## config.mk

```make
export PLATFORM = ihp-sg13g2
export DESIGN_NAME = ramb_sp_param
export DESIGN_NICKNAME = d
export VERILOG_FILES = /design/src/rtl/ramb_pkg.sv /design/src/rtl/ramb_clr_seq.sv /design/src/rtl/ramb_sp_param.sv
export SDC_FILE = /design/constraint.sdc
export NUM_CORES = 1
export LEC_CHECK = 0
export BUFFER_PORTS_ARGS = -buffer_cell sg13g2_buf_2
export CAP_MARGIN = 30
export CELL_PAD_IN_SITES_DETAIL_PLACEMENT = 1
export CELL_PAD_IN_SITES_GLOBAL_PLACEMENT = 1
export CORE_MARGIN = 20
export CORE_UTILIZATION = 58
export CTS_CLUSTER_SIZE = 7
export DETAILED_ROUTE_END_ITERATION = 6
export GPL_ROUTABILITY_DRIVEN = 0
export PLACE_DENSITY_LB_ADDON = 0.25
export SETUP_SLACK_MARGIN = 0.05
export SLEW_MARGIN = 25
export SYNTH_ARGS = -nofsm -noshare
export SYNTH_HDL_FRONTEND = slang
export SYNTH_SLANG_ARGS = --single-unit
```

## constraint.sdc

```tcl
create_clock -name clk -period 2.58 [get_ports clk]
set_input_delay 0.387 -clock clk [delete_from_list [all_inputs] [get_ports clk]]
set_output_delay 0.387 -clock clk [all_outputs]
set_load 0.02 [all_outputs]
```

## src/rtl/ramb_pkg.sv

```systemverilog
// rtl/ramb_pkg.sv - shared types and sizing helper for the parametrised RAM bank
package ramb_pkg;

  typedef enum logic [1:0] {
    RDW_NO_CHANGE,
    RDW_WRITE_FIRST,
    RDW_READ_FIRST
  } rdw_mode_t;

  typedef enum logic {
    CLEAR,
    IDLE
  } ramb_state_t;

  // Bits needed to index 'value' entries; never returns less than 1.
  function automatic int clog2(input int value);
    int r;
    r = 0;
    while ((1 << r) < value) begin
      r = r + 1;
    end
    return (r < 1) ? 1 : r;
  endfunction

endpackage

```

## src/rtl/ramb_clr_seq.sv

```systemverilog
// rtl/ramb_clr_seq.sv - zero-fill sequencer: walks every word once after reset or on request
module ramb_clr_seq
  import ramb_pkg::*;
#(
  parameter int DEPTH          = 128,
  parameter bit CLEAR_ON_RESET = 1'b1,
  parameter int CNT_W          = 7
) (
  input  logic             i_clk,
  input  logic             i_rstn,
  input  logic             i_clr_req,
  output logic [CNT_W-1:0] o_clr_addr,
  output logic             o_clr_we,
  output logic             o_busy
);

  localparam ramb_state_t RST_STATE = CLEAR_ON_RESET ? CLEAR : IDLE;
  localparam logic [CNT_W-1:0] LAST_ADDR = CNT_W'(DEPTH - 1);

  ramb_state_t      r_state;
  ramb_state_t      w_state_nxt;
  logic [CNT_W-1:0] r_cnt;
  logic [CNT_W-1:0] w_cnt_nxt;

  always_ff @(posedge i_clk or negedge i_rstn) begin
    if (!i_rstn) begin
      r_state <= RST_STATE;
      r_cnt   <= '0;
    end else begin
      r_state <= w_state_nxt;
      r_cnt   <= w_cnt_nxt;
    end
  end

  always_comb begin
    w_state_nxt = r_state;
    w_cnt_nxt   = r_cnt;
    o_clr_we    = 1'b0;
    o_busy      = 1'b0;
    case (r_state)
      CLEAR: begin
        o_clr_we = 1'b1;
        o_busy   = 1'b1;
        if (r_cnt == LAST_ADDR) begin
          w_state_nxt = IDLE;
          w_cnt_nxt   = '0;
        end else begin
          w_cnt_nxt = r_cnt + 1'b1;
        end
      end
      IDLE: begin
        if (i_clr_req) begin
          w_state_nxt = CLEAR;
          w_cnt_nxt   = '0;
        end
      end
      default: begin
        w_state_nxt = IDLE;
        w_cnt_nxt   = '0;
      end
    endcase
  end

  assign o_clr_addr = r_cnt;

endmodule

```

## src/rtl/ramb_sp_param.sv

```systemverilog
// rtl/ramb_sp_param.sv - single-port RAM bank with RDW mode, optional output register and clear
module ramb_sp_param
  import ramb_pkg::*;
#(
  parameter int                    ADDR_WIDTH     = 7,
  parameter int                    DATA_WIDTH     = 8,
  parameter int                    DEPTH          = 128,
  parameter rdw_mode_t             RDW_MODE       = RDW_NO_CHANGE,
  parameter int                    OUT_REG        = 0,
  parameter bit                    CLEAR_ON_RESET = 1'b1,
  parameter logic [DATA_WIDTH-1:0] CLR_VALUE      = '0
) (
  input  logic                  clk,
  input  logic                  rstN,
  input  logic                  cs,
  input  logic                  wr,
  input  logic [ADDR_WIDTH-1:0] wordAddr,
  input  logic [DATA_WIDTH-1:0] dataIn,
  input  logic                  clrReq,
  output logic [DATA_WIDTH-1:0] dataOut,
  output logic                  dataValid,
  output logic                  busy
);

  localparam int CNT_W = clog2(DEPTH);
  localparam logic [ADDR_WIDTH:0] DEPTH_W = (ADDR_WIDTH + 1)'(DEPTH);

  logic [DATA_WIDTH-1:0] r_mem [DEPTH];

  logic [CNT_W-1:0]      w_clr_addr;
  logic                  w_clr_we;
  logic                  w_busy;
  logic                  w_acc;
  logic                  w_in_range;
  logic [DATA_WIDTH-1:0] w_rd_word;
  logic [DATA_WIDTH-1:0] r_d1;
  logic                  r_v1;

  ramb_clr_seq #(
    .DEPTH          (DEPTH),
    .CLEAR_ON_RESET (CLEAR_ON_RESET),
    .CNT_W          (CNT_W)
  ) u_clr_seq (
    .i_clk      (clk),
    .i_rstn     (rstN),
    .i_clr_req  (clrReq),
    .o_clr_addr (w_clr_addr),
    .o_clr_we   (w_clr_we),
    .o_busy     (w_busy)
  );

  // clrReq wins over a same-cycle access; nothing is accepted while clearing
  assign w_acc      = cs && !w_busy && !clrReq;
  assign w_in_range = {1'b0, wordAddr} < DEPTH_W;
  assign w_rd_word  = w_in_range ? r_mem[wordAddr] : '0;
  assign busy       = w_busy;

  always_ff @(posedge clk) begin
    if (w_clr_we && rstN) begin
      r_mem[w_clr_addr] <= CLR_VALUE;
    end else if (w_acc && wr && w_in_range) begin
      r_mem[wordAddr] <= dataIn;
    end
  end

  always_ff @(posedge clk or negedge rstN) begin
    if (!rstN) begin
      r_d1 <= '0;
      r_v1 <= 1'b0;
    end else begin
      r_v1 <= 1'b0;
      if (w_acc) begin
        if (!wr) begin
          r_d1 <= w_rd_word;
          r_v1 <= 1'b1;
        end else if (RDW_MODE == RDW_WRITE_FIRST) begin
          r_d1 <= w_in_range ? dataIn : '0;
          r_v1 <= 1'b1;
        end else if (RDW_MODE == RDW_READ_FIRST) begin
          r_d1 <= w_rd_word;
          r_v1 <= 1'b1;
        end
      end
    end
  end

  if (OUT_REG != 0) begin : g_out_reg
    logic [DATA_WIDTH-1:0] r_d2;
    logic                  r_v2;

    // second stage keeps shifting during a clear so in-flight reads still emerge
    always_ff @(posedge clk or negedge rstN) begin
      if (!rstN) begin
        r_d2 <= '0;
        r_v2 <= 1'b0;
      end else begin
        r_d2 <= r_d1;
        r_v2 <= r_v1;
      end
    end

    assign dataOut   = r_d2;
    assign dataValid = r_v2;
  end else begin : g_no_out_reg
    assign dataOut   = r_d1;
    assign dataValid = r_v1;
  end

endmodule
```

# Yosys cells after proc, flatten, opt, wreduce, memory -nomap -nowiden
# Memories as Yosys holds them, arrays and structs flattened. A register that Yosys moved wholly into a read port is not among the register bits.
# Index checks and enable logic that the tools add are counted.
totals:
  reg_bits: 9
  rom_bits: 0
  ram_bits: 1024
  word_cells: 34
  latch_bits: 0
  memories: 1
  out_inout_bits: 10
  input_bits: 20
memory_table:
  columns: ["memory", "words", "word_bits", "rd", "rd_ports_with_merged_regs", "write_ports", "line", "text"]
  rows:
  - ["r_mem", 128, 8, 1, 1, 1, "ramb_sp_param.sv:28", "logic [DATA_WIDTH-1:0] r_mem [DEPTH];"]
classes:
  order_cmp: 0
  mux: 17
  multipliers: 0
  n_reduce_logical: 8
  eq_ne: 2
  addsub: 1
  div_mod_pow: 0
  n_bitwise: 2
  n_shift: 0
ops:
  columns: ["operator", "count"]
  rows:
  - ["$mux 7", 3]
  - ["$pmux 7 s2", 1]
  - ["$mux 1", 11]
  - ["$mux 8", 1]
  - ["$reduce_or 8->1", 1]
  - ["$add 7x1->7 const B", 1]
  - ["$eq 7x7->1 const B", 1]
  - ["$logic_and 1x1->1", 4]
  - ["$logic_not 1->1", 2]
  - ["$ne 2x2->1 const B", 1]
  - ["$not 1->1", 2]
  - ["$pmux 1 s2", 1]
  - ["$reduce_and 2->1", 1]

# Longest topological paths before layout
# Gate-level depths: netlist of run 1.
depth:
  ltp_word: 8
  depth_mapped: 14

# Hierarchy
# A second synthesis of run 1 with hierarchy kept.
unflattened:
  hier_cells: 3411
  hier_area_um2: 92912.2
by_module_without_submodules:
  columns: ["mod", "area_each_um2", "seq_area_each_um2", "cells_per_inst", "instances"]
  rows:
  - ["ramb_sp_param", 92121.1, 50605.4, 3363, 1]
  - ["ramb_clr_seq", 791.0, 391.9, 48, 1]

# Worst setup path before layout of run 1
# Ideal clock, no wire load.
synth_timing:
  path_type: "input to register"
  start: "in wordAddr[2]"
  end: "reg r_d1[1] (netlist: dataOut[1]) (read register of r_mem)"
  path_buffers: 4
  arrival_time_ns: 1.566
  setup_ns: 0.119
  path_stages: 8
  required_ns: 2.461
  slack_ns: 0.895
  path_cell_list: "buf_8 -> buf_8 -> buf_4 -> buf_4 -> mux4_1 -> mux4_1 -> mux4_1 -> a21o_1"
synth_lines:
  columns: ["item", "line", "text"]
  rows:
  - ["start: declaration", "ramb_sp_param.sv:17", "input logic [ADDR_WIDTH-1:0] wordAddr,"]
  - ["end: declaration", "ramb_sp_param.sv:36", "logic [DATA_WIDTH-1:0] r_d1;"]

# Worst setup path in the final report of run 1
layout_timing:
  start: "reg u_clr_seq.r_state"
  end: "mem r_mem[77][4]"
layout_between:
  elab_chain_cells: 8
layout_rtl:
  columns: ["item", "line", "text"]
  rows:
  - ["start: declaration", "ramb_clr_seq.sv:20", "ramb_state_t r_state;"]
  - ["start signal: assignment", "ramb_clr_seq.sv:30", "r_state <= w_state_nxt;"]
  - ["$logic_and 1x1->1 (2 in series)", "ramb_sp_param.sv:53", "assign w_acc = cs && !w_busy && !clrReq;"]
  - ["$logic_and 1x1->1", "ramb_sp_param.sv:61", "end else if (w_acc && wr && w_in_range) begin"]
  - ["$mux 1", "ramb_sp_param.sv:61", null]
  - ["$mux 1", "ramb_sp_param.sv:59", "if (w_clr_we && rstN) begin"]
  - ["$mux 1 (implied by the code)", "ramb_sp_param.sv:62", "r_mem[wordAddr] <= dataIn;"]
  - ["$reduce_or 8->1 (no line)", null, null]
  - ["$mux 8 (no line) (tied with other cells)", null, null]
  - ["end: declaration", "ramb_sp_param.sv:28", null]
# Parallel ways exist; a longest one is shown, timed or not.

==> impl_metrics.tcl, run 1 <==
set metrics [dict create \
    initial_utilization_pct 59.0 \
    path_max_fanout 8 \
    setup.worst_path.start "u_clr_seq.r_state" \
    fin_setup_tns_ns 0 \
    critical_path_class "flip-flop to flip-flop" \
    timing.slew.headroom_pct 74.5 \
    crit_path_end "r_mem[77][4]" \
    worstPathRequired_ns 2.87 \
    die_y_um 440 \
    ir_drop_v 0.00692 \
    drc 0 \
    die_x_um 440 \
    hold_violations 0 \
    ios 30 \
    slew_violations 0 \
    routed_wl_um 219000 \
    power_leakage_uw 3.42 \
    violations "fanout limit" \
    maxCapViolCount 0 \
    rrSetupSlack_ns 0.33 \
    critPathLaunchType "flip-flop" \
    vias_per_cell 6.71 \
    wl_per_cell_um 43.9 \
    fin_skew_ns 0.00801 \
    cts_tree "built" \
    r2r_cells 9 \
    dieArea_sq_mm 0.193 \
    drtAntennaViolNets 0 \
    layout_min_cycle_time_ns 2.25 \
    cts_hold_buffers 0 \
    ys.flop_type "dfrbpq_1" \
    max_freq_ghz 0.445 \
    ys_seq_elements 1041 \
    final_layout_size_suffix_gt1_share_pct 10.7 \
    avgSynthCellArea_sq_um 25.3 \
    yosysWarnings 1 \
    hpwl_um 154000 \
    syn_to_final_growth_pct 15.8 \
    place_inst 4778 \
    grt_pass1_wl_um 312000 \
    grt_use_total_pct 14.3 \
    power-per-cell-area_mw_per_mm2 386 \
    setup_viol 0 \
    drv_fanout 1 \
    pre_cts_slack_ns 0.238 \
    clock-root-buffer "buf_16" \
    antenna_found_initial 0 \
    r2r_start "u_clr_seq.r_state" \
    fin_ws_ns 0.331 \
    rsz0062_at_grt "false" \
    fin_crit_sh_pct 87.2 \
    cts.path.max_buffers 4 \
    worst_r2r_endpoint "r_mem[77][4]" \
    worstSkewPairLatency_ns 0.42 \
    ctsResizeCount 0 \
    synth_cells 3665 \
    worst_pin_slew_ns 0.639 \
    first_pass_iters 5 \
    nets 4998 \
    fin_cells 4988 \
    arrival_ns 2.54 \
    rows 104 \
    synth_largest_area_cell "dfrbpq_1" \
    synth_cell_types 42 \
    hp-class "input port to flip-flop" \
    cp-end-kind "flip-flop" \
    antennaDiodeCount 0 \
    cts_setup_buffers 0 \
    synth.area.top_cells "dfrbpq_1 (55%), mux2_1 (15%), mux4_1 (11%)" \
    status "complete, but fails checks" \
    n_tap_cell 0 \
    synth_area_sq_mm 0.0926 \
    path_clk_slew_ns 0.02 \
    seq_area_frac_synth_pct 55.1 \
    grt_overflow 0 \
    post-synth-top-area-fraction_pct 55.1 \
    initialDrtViolationCount 2254 \
    final_common_cell "dfrbpq_1" \
    clock_sinks 1041 \
    grt_pass1_vias 35300 \
    grt_start_max_net_pins 17 \
    cts_buffers 198 \
    final_cell_mix "dfrbpq_1 (1041), tiehi (1024), mux2_1 (746)" \
    htree_levels 5 \
    core_area_sq_mm 0.157 \
    vias 33500 \
    port_buffers 29 \
]
## registers in the layout, indices dropped and copies added (netlist names)
signal	cells
r_mem	1024
dataOut	8
u_clr_seq.o_clr_addr	7
dataValid	1
u_clr_seq.r_state	1
## synthesized netlist by cell type (6+ instances only)
master / instances
nor2_2: 62
nand2_2: 29
or2_1: 6
nor4_2: 6
buf_2: 101
a221oi_1: 19
nand2b_2: 18
buf_16: 14
a21o_1: 6
dfrbpq_1: 1041
o21ai_1: 360
nor3_2: 10
a21oi_1: 24
nand2_1: 347
a22oi_1: 48
buf_1: 65
nor4_1: 10
nand3_1: 16
nand2b_1: 50
mux4_1: 275
buf_8: 140
nor3_1: 23
mux2_1: 746
and2_1: 22
nor2b_1: 13
nor2_1: 53
buf_4: 121
inv_1: 14
## final cells by class
| cell class | count | area, sq um |
|---|---|---|
| Sequential cell | 1041 | 51000 |
| Fill cell | 8220 | 49700 |
| Multi-Input combinational cell | 2166 | 34400 |
| Clock buffer | 209 | 9480 |
| Tie cell | 1024 | 7430 |
| Timing Repair Buffer | 531 | 4830 |
| Inverter | 16 | 94.3 |
| Clock inverter | 1 | 7.26 |
## metrics by stage
step | util, % | cell area [sq um] | power [uW] | hold WS [ns]
global route | 68.3 | 107000 | 42100 | 0.191
finish | 68.3 | 107000 | 41400 | 0.250
floorplan | - | 100000 | 24000 | 0.260
detailed placement | 62.3 | 97800 | 24300 | 0.273
global placement | 62.3 | 97800 | 24200 | 0.269
CTS | 68.3 | 107000 | 41300 | 0.174
## layer usage
layer | vias to the layer above | part of all wire (%) | wire (um) | GRT usage [%]
Metal1 | 15900 | - | - | -
Metal2 | 16400 | 51 | 112000 | 34.9
Metal3 | 1106 | 45 | 97500 | 23.0
Metal4 | 39 | 4.2 | 9180 | 0.566
Metal5 | - | 0.27 | 595 | 0.0852
## report_power, final
part           total, uW  internal [uW]  switching, uW
sequential         22000          22000           70.0
clock              17200          11800           5460
combinational       2170            894           1270
## kinds of logic (layout without fill, tap and decap cells)
kind of cell	Yosys count	count (layout)	share of synthesized area, %
flops	1041	1041	55.1
compound gates	462	462	4.78
mux	1021	1021	25.9
other cells	1	1024	0.00784
xor+xnor	2	2	0.0314
buf+inv	457	757	7.75
simple gates	681	681	6.41
## worst min path at each step
stage	from	slack, ns	depth (start not counted)	to
floorplan	r_mem[5][1]	0.26	2	r_mem[5][1]
global placement	r_mem[4][1]	0.27	2	r_mem[4][1]
detailed placement	r_mem[5][1]	0.27	2	r_mem[5][1]
CTS	dataIn[2]	0.17	3	r_mem[4][2]
global route	dataIn[2]	0.19	3	r_mem[0][2]
finish	clrReq	0.25	3	u_clr_seq.o_clr_addr[3]
## worst max-delay path: stages, from the launching register on
cell,delay [ns]
dfrbpq_1,0.25
nor2b_2,0.24
and3_1,0.24
buf_1,0.24
buf_1,0.17
and2_1,0.34
buf_8,0.18
buf_8,0.09
buf_1,0.19
mux2_1,0.16
Power figures use the tool's default switching activity.
==> run 2, diff against run 1 <==
- clock period: 2.58 -> 2.75 ns (I/O delays scaled with it)
==> run 2 against run 1 <==
  * Clock skew barely moved
  * The flow still finishes with violations (fanout limit)
  * Largest cell class unchanged
  * Sequential power fell by 6%
  * Worst setup slack improved by 0.12 ns
  * Critical endpoint is now r_mem[70][0]
  * Maximum frequency is 2.0% lower
  * Critical path type unchanged
  * Largest power group unchanged
  * Non-clock buffer count is 19 lower
  * Clock power shrank 6%
==> impl_metrics.tcl, run 2 (same netlist as run 1, synthesis figures left out) <==
set metrics [dict create \
    fin_cells 4969 \
    cts.path.max_buffers 4 \
    ios 30 \
    cts_hold_buffers 0 \
    grt_use_total_pct 14.2 \
    worst_pin_slew_ns 0.701 \
    cp_cell_sequence "nor2b_2, and3_1, buf_1, buf_1, nor4_1, a21oi_1, buf_1, nand2b_2, buf_1, nand2_1, o21ai_1" \
    place_inst 4759 \
    final_common_cell "dfrbpq_1" \
    drc 0 \
    final_layout_size_suffix_gt1_share_pct 10.7 \
    drv_fanout 1 \
    grt_start_max_net_pins 17 \
    fin_crit_sh_pct 83.5 \
    n_tap_cell 0 \
    final_area_sq_mm 0.107 \
    vias_per_cell 6.68 \
    arrival_ns 2.56 \
    critical_path_class "flip-flop to flip-flop" \
    rsz0062_at_grt "false" \
    syn_to_final_growth_pct 15.5 \
    setup_viol 0 \
    core_area_sq_mm 0.157 \
    worstPathRequired_ns 3.02 \
    slew_violations 0 \
    vias 33200 \
    path_max_fanout 8 \
    grt_overflow 0 \
    grt_pass1_wl_um 310000 \
    top_register "r_mem" \
    power_leakage_uw 3.42 \
    worst_path_most_repeated_cell "buf_1" \
    crit_slowest_cell "buf_1" \
    fin_setup_tns_ns 0 \
    hpwl_um 155000 \
    clkPwrFrac_pct 41.6 \
    die_y_um 440 \
    die_x_um 440 \
    clock-root-buffer "buf_16" \
    largest_register_ffs 1024 \
    status "complete, but fails checks" \
    path_clk_slew_ns 0.02 \
    wl_per_cell_um 43.8 \
    dieArea_sq_mm 0.193 \
    hold_violations 0 \
    swShare_pct 16.5 \
    nets 4979 \
    initialDrtViolationCount 2042 \
    clock_sinks 1041 \
    drtAntennaViolNets 0 \
    fin_skew_ns 0.00802 \
    final_cell_mix "dfrbpq_1 (1041), tiehi (1024), mux2_1 (746)" \
    slowest_delay_ns 0.30 \
    ctsResizeCount 0 \
    first_pass_iters 5 \
    routed_wl_um 218000 \
    cts_setup_buffers 0 \
    min_from "clrReq" \
    violations "fanout limit" \
    htree_levels 5 \
    hp-class "input port to flip-flop" \
    worstSkewPairLatency_ns 0.41 \
    rows 104 \
    power-per-cell-area_mw_per_mm2 364 \
    cts_tree "built" \
    initial_utilization_pct 59.0 \
    port_buffers 29 \
    cp-end-kind "flip-flop" \
    final_util_pct 68.1 \
    internal-power_uw 32500 \
    postPlaceCellArea_sq_mm 0.0974 \
    r2r_start "u_clr_seq.r_state" \
    p_seq_share_pct 53.1 \
    cts_buffers 198 \
    timing.slew.headroom_pct 72.0 \
    layout_min_cycle_time_ns 2.30 \
    p_comb_share_pct 5.2 \
    grt_pass1_vias 35200 \
    maxCapViolCount 0 \
    antenna_found_initial 0 \
    setup.worst_path.start "u_clr_seq.r_state" \
    max_freq_ghz 0.436 \
    p_sw_uw 6430 \
    critPathLaunchType "flip-flop" \
    antennaDiodeCount 0 \
    ir_drop_v 0.0110 \
]
[run 2: changes by cell type in the layout (fill, tap and decap cells not counted), sizes merged]
cell,delta
buf,-19
[run 2: cell type report]
class                           instances  area [sq um]
Inverter                               16          94.3
Timing Repair Buffer                  512          4500
Clock inverter                          1          7.26
Sequential cell                      1041         51000
Clock buffer                          209          9480
Multi-Input combinational cell       2166         34400
Tie cell                             1024          7430
Fill cell                            8255         50100
[run 2: worst paths after layout]
kind | end | depth (start not counted) | slack (ns)
min in group asynchronous | u_clr_seq.o_clr_addr[1] | 1 | 0.33
max in group asynchronous | dataOut[0] | 4 | 1.73
worst min register to register | r_mem[20][1] | 2 | 0.28
worst max register to register | r_mem[70][0] | 11 | 0.45
worst min-delay path | u_clr_seq.r_state | 3 | 0.25
worst max-delay path | r_mem[70][0] | 11 | 0.45
[run 2: critical path, delay by kind of cell, from the launching register on]
family | cells | cell delay, ns
AO/OA/AOI/OAI | 2 | 0.21
buffers and inverters | 4 | 0.84
flip-flops | 1 | 0.24
AND/OR/NAND/NOR | 5 | 0.85
[run 2: metrics by stage]
stage	hold slack (ns)	worst slack [ns]	power [uW]
2_1_floorplan	0.260	1.04	22500
3_5_place_dp	0.276	0.351	22800
4_1_cts	0.182	0.520	38800
6_report	0.254	0.455	38900
5_1_grt	0.195	0.373	39500
3_3_place_gp	0.270	0.354	22700
[run 2: metal layers]
metal,global-route usage (%),vias to the layer above,wire (um)
Metal5,0.115,-,777
Metal1,-,15800,-
Metal2,33.9,16300,111000
Metal4,0.822,39,9100
Metal3,23.0,1030,97000
[run 2: power by group through the flow]
stage	clock [uW]	combinational [uW]	sequential, uW
6_report	16200	2040	20700
2_1_floorplan	0	1730	20800
3_5_place_dp	0	1930	20800
5_1_grt	16700	2130	20700
3_3_place_gp	0	1910	20800
4_1_cts	16100	1960	20700
==> run 3, diff against run 2 <==
- CORE_UTILIZATION: 58 -> 54
- clock period: 2.75 -> 2.17 ns (I/O delays scaled with it)
==> run 3 against run 2 <==
  * Largest cell class unchanged
  * Combinational power is 31% higher
  * Count of clock-buffer cells in the layout stayed put
  * Sequential power is 27% higher
  * Routed wire length is 2.2% lower
  * The flow still finishes with violations (fanout limit)
  * Flip-flop and latch count stayed put
  * Maximum frequency is 13% higher
  * Largest power group unchanged
  * Via count is 1.3% lower
  * Final cell count is 2.3% higher
==> impl_metrics.tcl, run 3 (same netlist as run 1, synthesis figures left out) <==
set metrics [dict create \
    worstSkewPairLatency_ns 0.42 \
    layout_min_cycle_time_ns 2.03 \
    maxCapViolCount 0 \
    setup_viol 0 \
    wl_metal2_um 108000 \
    fill_cells 9086 \
    rrSetupSlack_ns 0.14 \
    die_y_um 454 \
    vias_per_cell 6.44 \
    port_buffers 29 \
    cp-end-kind "flip-flop" \
    final_layout_size_suffix_gt1_share_pct 13.2 \
    power_leakage_uw 4.07 \
    final_common_cell "dfrbpq_1" \
    clock-root-buffer "buf_16" \
    cts.path.max_buffers 4 \
    power-per-cell-area_mw_per_mm2 452 \
    path_clk_slew_ns 0.03 \
    core_area_sq_mm 0.169 \
    max_freq_ghz 0.492 \
    drc 0 \
    hold_violations 0 \
    timing.slew.headroom_pct 77.1 \
    p_sw_uw 8070 \
    n_tap_cell 0 \
    cts_tree "built" \
    final_cell_mix "dfrbpq_1 (1041), tiehi (1024), mux2_1 (746)" \
    grt_pass1_wl_um 303000 \
    p_comb_share_pct 5.4 \
    worst_pin_slew_ns 0.574 \
    cts_buffers 198 \
    dieArea_sq_mm 0.206 \
    arrival_ns 2.34 \
    path_max_fanout 8 \
    largest_register_ffs 1024 \
    wl_metal3_um 97200 \
    worstPathRequired_ns 2.47 \
    violations "fanout limit" \
    top_register "r_mem" \
    wl_metal4_um 7260 \
    drtAntennaViolNets 0 \
    internal-power_uw 41300 \
    cp_cell_sequence "nor2b_2, and3_2, buf_4, buf_2, and2_1, buf_8, buf_8, buf_2, buf_8, buf_2, buf_1, mux2_1" \
    initialDrtViolationCount 1780 \
    first_pass_iters 5 \
    fin_setup_tns_ns 0 \
    grt_overflow 0 \
    critPathLaunchType "flip-flop" \
    grt_use_total_pct 13.0 \
    antenna_found_initial 0 \
    swShare_pct 16.4 \
    hp-class "input port to asynchronous set/reset pin" \
    final_util_pct 64.7 \
    final-seq-area_sq_mm 0.0510 \
    fin_crit_sh_pct 93.7 \
    crit_slowest_cell "dfrbpq_1" \
    grt_start_max_net_pins 17 \
    critical_path_class "flip-flop to flip-flop" \
    slowest_delay_ns 0.24 \
    wl_per_cell_um 41.9 \
    holdWs_ns 0.177 \
    ir_drop_v 0.0167 \
    vias 32700 \
    fin_skew_ns 0.0191 \
    grt_pass1_vias 34800 \
    rsz0062_at_grt "false" \
    status "complete, but fails checks" \
    drv_fanout 1 \
    htree_levels 5 \
    cts_setup_buffers 0 \
    p_seq_share_pct 53.1 \
    rows 108 \
    syn_to_final_growth_pct 18.0 \
    routed_wl_um 213000 \
    hpwl_um 156000 \
    antennaDiodeCount 0 \
    multi_input_area_sq_mm 0.0344 \
    die_x_um 454 \
    nets 5093 \
    clock_sinks 1041 \
    clkPwrFrac_pct 41.5 \
    initial_utilization_pct 54.8 \
    ios 30 \
    slew_violations 0 \
]
[run 3: cell types whose count changed in the layout (fill, tap and decap cells not counted), sizes merged]
| cell | change |
|---|---|
| buf | +114 |
[run 3: power groups by stage]
stage	sequential [uW]	clock, uW	combinational [uW]
floorplan	26300	0	2190
global placement	26400	0	2540
detailed placement	26400	0	2570
CTS	26200	20500	2580
global route	26200	21200	2800
finish	26200	20500	2670
[run 3: what timing repair did]
action	4_1_cts	5_1_grt
setup endpoints to repair	15	7
resized for setup	2	2
hold buffers	0	0
[run 3: layout make-up]
class | count | area share [%]
Multi-Input combinational cell | 2166 | 31.5
Clock buffer | 209 | 8.68
Clock inverter | 1 | 0.00664
Timing Repair Buffer | 626 | 6.25
Tie cell | 1024 | 6.80
Sequential cell | 1041 | 46.7
Inverter | 16 | 0.0864
[run 3: layer usage]
layer,vias to the layer above,share of wire [%],GRT usage (%)
Metal1,16100,-,-
Metal5,-,0.13,0.0375
Metal3,789,46,21.7
Metal2,15900,51,30.8
Metal4,16,3.4,0.573
[run 3: worst paths after layout]
kind,startpoint,cells past startpoint,endpoint
worst max-delay path,u_clr_seq.r_state,12,r_mem[63][0]
worst min-delay path,rstN,1,u_clr_seq.o_clr_addr[1]
worst max register to register,u_clr_seq.r_state,12,r_mem[63][0]
worst min register to register,r_mem[112][1],2,r_mem[112][1]
max in group asynchronous,rstN,3,u_clr_seq.o_clr_addr[4]
min in group clk,clrReq,3,u_clr_seq.o_clr_addr[3]
[run 3: worst max-delay path: cells and delay by family (launching register included)]
kind / cells / cell delay [ns]
buffers and inverters: 8 / 1.06
muxes: 1 / 0.10
and+or+nand+nor: 3 / 0.50
DFF: 1 / 0.24
[run 3: stage by stage]
step	cell area (sq um)	setup WS, ns	instances	power (uW)
floorplan	100000	0.546	4688	28500
global placement	99700	0.0839	4871	28900
detailed placement	99700	-0.251	4873	29000
CTS	109000	0.0766	5083	49200
global route	109000	0.0780	5083	50200
finish	109000	0.137	5083	49400
